===== src/rtl/pwm_peripheral.sv =====
// Shared 8-bit PWM driving 16 output pins from SPI-written enable/duty registers.
// Duty is double-buffered and only takes effect at PWM period boundaries.
module pwm_peripheral #(
  parameter int unsigned CLK_DIV = 13
) (
  input  logic        clk,
  input  logic        rst,
  input  logic [7:0]  en_reg_out_7_0,
  input  logic [7:0]  en_reg_out_15_8,
  input  logic [7:0]  en_reg_pwm_7_0,
  input  logic [7:0]  en_reg_pwm_15_8,
  input  logic [7:0]  pwm_duty_cycle,
  output logic [15:0] out,
  output logic        pwm_sync
);

  localparam logic [15:0] DivMax = 16'(CLK_DIV - 1);

  logic [15:0] prescaler_q, prescaler_d;
  logic [7:0]  pwm_cnt_q, pwm_cnt_d;
  logic [7:0]  duty_shadow_q, duty_shadow_d;
  logic [15:0] out_q, out_d;
  logic        pwm_sync_q, pwm_sync_d;

  logic        tick;
  logic        wrap;
  logic        pwm_level;
  logic [15:0] en_out;
  logic [15:0] en_pwm;

  assign en_out = {en_reg_out_15_8, en_reg_out_7_0};
  assign en_pwm = {en_reg_pwm_15_8, en_reg_pwm_7_0};

  always_comb begin
    tick          = (prescaler_q == DivMax);
    wrap          = tick && (pwm_cnt_q == 8'hFF);
    prescaler_d   = tick ? 16'd0 : prescaler_q + 16'd1;
    pwm_cnt_d     = tick ? pwm_cnt_q + 8'd1 : pwm_cnt_q;
    // New duty is latched on the same edge the counter wraps to 0.
    duty_shadow_d = wrap ? pwm_duty_cycle : duty_shadow_q;
    pwm_level     = (duty_shadow_q == 8'hFF) || (pwm_cnt_q < duty_shadow_q);
    out_d         = en_out & (~en_pwm | {16{pwm_level}});
    pwm_sync_d    = wrap;
  end

  always_ff @(posedge clk) begin
    if (rst) begin
      prescaler_q   <= '0;
      pwm_cnt_q     <= '0;
      duty_shadow_q <= '0;
      out_q         <= '0;
      pwm_sync_q    <= 1'b0;
    end else begin
      prescaler_q   <= prescaler_d;
      pwm_cnt_q     <= pwm_cnt_d;
      duty_shadow_q <= duty_shadow_d;
      out_q         <= out_d;
      pwm_sync_q    <= pwm_sync_d;
    end
  end

  assign out      = out_q;
  assign pwm_sync = pwm_sync_q;

endmodule


===== config.mk =====
export PLATFORM = asap7
export DESIGN_NAME = pwm_peripheral
export DESIGN_NICKNAME = d
export VERILOG_FILES = /design/src/rtl/pwm_peripheral.sv
export SDC_FILE = /design/constraint.sdc
export NUM_CORES = 1
export LEC_CHECK = 0
export BUFFER_PORTS_ARGS = -buffer_cell BUFx3_ASAP7_75t_R
export CORE_ASPECT_RATIO = 1.4
export CORE_UTILIZATION = 53
export CORNER = BC
export CTS_CLUSTER_SIZE = 25
export DETAILED_ROUTE_END_ITERATION = 10
export GPL_ROUTABILITY_DRIVEN = 0
export PLACE_DENSITY = 0.82
export SYNTH_ARGS = -nofsm -noshare
export SYNTH_HDL_FRONTEND = slang
export SYNTH_SLANG_ARGS = --single-unit
export TNS_END_PERCENT = 100

===== constraint.sdc =====
# times in ps, capacitances in fF
create_clock -name clk -period 270 [get_ports clk]
set_input_delay 40.5 -clock clk [delete_from_list [all_inputs] [get_ports clk]]
set_output_delay 40.5 -clock clk [all_outputs]
set_load 3 [all_outputs]

==> key figures <==
Status
  – Status: finished, final reports clean

Clock tree
  – Clk sinks: 49
  – Post-CTS sizing: 0
  – Clock Path Buffers: 2
  – CTS tree: done
  – Root Buffer: BUFx2
  – Reg clk slew, reported paths: 33 ps
  – Setup Fix Bufs, Post-CTS: 0
  – H-tree levels: 2
  – Clock latency at the later pin of the worst-skew pair: 42 ps
  – CTS buffer count: 5
  – Post-CTS Hold Buffers: 0

Critical path
  – Critical path cell sequence: XNOR2x1 > OA211x2 > OA211x2 > AOI221x1 > OA211x2
  – Max stage delay cell, worst path: DFFHQNx1
  – Worst reg-to-reg setup slack: 48 ps
  – Crit path required time: 303 ps
  – Top Family by Delay on Critical Path: compound AO/OA/AOI/OAI gates
  – Crit-path most repeated cell: OA211x2
  – CP max FO: 16
  – Buf+Inv Stages, Crit Path: 0
  – CP Capture Type: flop
  – Startpoint type of the worst setup path: flop
  – Crit path DAT: 255 ps
  – Crit path kind: flop to flop
  – Worst stage delay on the critical path: 53 ps

STA
  – WHS: 12.0 ps
  – F_max: 4500 MHz
  – Final hold violation count: 0
  – Tmin final: 222 ps
  – Final worst path period share: 82.2%
  – Rel. slew slack: 66.2%
  – Slew @ Worst Pin: 108 ps
  – Max-slew violations: 0
  – RSZ-0062 raised after global routing: no
  – Fin Clk Skew: 4.05 ps
  – Worst Setup Slack, final: 47.9 ps
  – Setup_tns: 0 ps
  – # setup viols final: 0

Pwr
  – PD cells: 11800 nW/um2
  – Leakage power: 26.1 nW
  – Final Power: 0.475 mW
  – Max VDD drop: 3680 uV

Floorplanning
  – Core ar.: 61.0 um2
  – I/O pin cnt: 59
  – Die Width: 8.71 um
  – Die area: 99.2 um2
  – Initial Utilization: 54.8%
  – Row count: 34
  – Die height: 11.4 um

Routing
  – Drt drc: 0
  – 1st-iter DRT viols: 53
  – Vias per inst: 6.08
  – Final ANT Viol Nets: 0
  – Routed wire length: 561 um
  – Router iterations before antenna repair: 3
  – Avg WL per Cell: 1.52 um
  – Via count: 2238

Final layout
  – Finished Core Util: 66.3%
  – Final cell count without fillers: 368
  – Proportion of layout cells with a drive suffix above 1: 44.3%
  – NumNets Final: 341
  – Final instance area: 40.4 um2
  – Antenna diode count: 0
  – P&R area growth vs syn: 21.1%

Global routing
  – Largest net degree at the start of global routing: 35
  – First-pass GRT wire length: 937 um
  – M4 Usage GRT: 2.19%
  – M2 Usage GRT: 13.6%
  – GR peak layer: M3
  – GRT Overall Usage: 7.25%
  – Vias in the first global route: 2232
  – M3 usage: 16.8%
  – Grt total ovfl: 0

Min path
  – Worst hold path type: input port to flop

Logic synthesis
  – Yosys warnings: 1
  – #FFs+latches synth: 49
  – Synth area leaders: DFFHQNx1 43%, NAND2x1 7.1%, OA211x2 6.3%
  – Async S/R FF share, synth: 0%
  – Post-Syn Instances: 243
  – Leading area contributor after synthesis: DFFHQNx1
  – Syn Std Cell Area: 33.4 um2
  – Most common cell in the netlist: DFFHQNx1
  – Syn_area_per_cell: 0.137 um2
  – Post-Syn Nets: 285
  – Top post-synthesis cells by count: 49 x DFFHQNx1, 30 x INVx1, 27 x NAND2x1
  – Yosys cell types: 39
  – Top cell type's share of synthesized area: 42.8%
  – Top_reg_cell synth: DFFHQNx1
  – Post-synthesis sequential area ratio: 42.8%

Place
  – Pre-CTS setup slack: 50.3 ps
  – Cells after DPL: 360
  – Placed cell areas: 39.7 um2
  – Post-DP HPWL: 440 um
  – Port Buffers: 58

Run
  – Max_cap viols: 0
[layout make-up]
cell class	instances	area, um2
multi-input cells	153	16.9
repair buffers	60	5.25
inverters	30	1.31
clock buffers	6	0.598
fillers	322	20.5
clock inverters	2	0.146
well taps	68	1.98
flip-flops and latches	49	14.3
[where the power goes]
group          internal, mW  switching [mW]  leakage (nW)  total [mW]
clock network        0.0551          0.0909         0.544       0.146
registers             0.277         0.00343          8.04       0.280
logic                0.0299          0.0191          17.6      0.0490
[sequential cells by signal, indices dropped and copies added, names as in the netlist]
name	count
duty_shadow_q	8
out	16
prescaler_q	16
pwm_cnt_q	8
pwm_sync	1
[cell families after synthesis]
kind of cell | Yosys count | synth area share, %
AO/OA/AOI/OAI | 35 | 12.7
XOR/XNOR | 12 | 5.85
buffers and inverters | 41 | 6.72
AND/OR/NAND/NOR | 105 | 31.6
flip-flops | 49 | 42.8
adder cells (fa/ha/maj) | 1 | 0.393
[metal layers]
layer,wire length [um],vias up,part of all wire [%]
M4,40,32,7.1
M6,0,0,0
M2,205,1180,37
M1,-,934,-
M3,291,92,52
M7,0,-,0
M5,25,0,4.5
[final timing paths]
path / startpoint / endpoint / cells after the start
worst max-delay path: duty_shadow_q[6]$_SDFFE_PP0P_ / out[4]$_SDFF_PP0_ / 5
worst min-delay path: rst / pwm_cnt_q[1]$_SDFFE_PP0P_ / 2
worst max register to register: duty_shadow_q[6]$_SDFFE_PP0P_ / out[4]$_SDFF_PP0_ / 5
worst min register to register: prescaler_q[3]$_SDFF_PP0_ / prescaler_q[3]$_SDFF_PP0_ / 2
[layout by cell type, fill, tap and decap left out, types with 3 or more instances in the layout]
cell type	instances
AO21x2	8
OR4x1	3
AND4x1	5
XOR2x2	4
NAND2x1	27
OR3x1	9
BUFx3	60
AND3x1	21
INVx1	30
NOR2x1	10
AND2x2	9
DFFHQNx1	49
BUFx2	5
XNOR2x2	6
AND5x2	3
OA211x2	18
No activity file was read; power rests on OpenSTA's default activity.
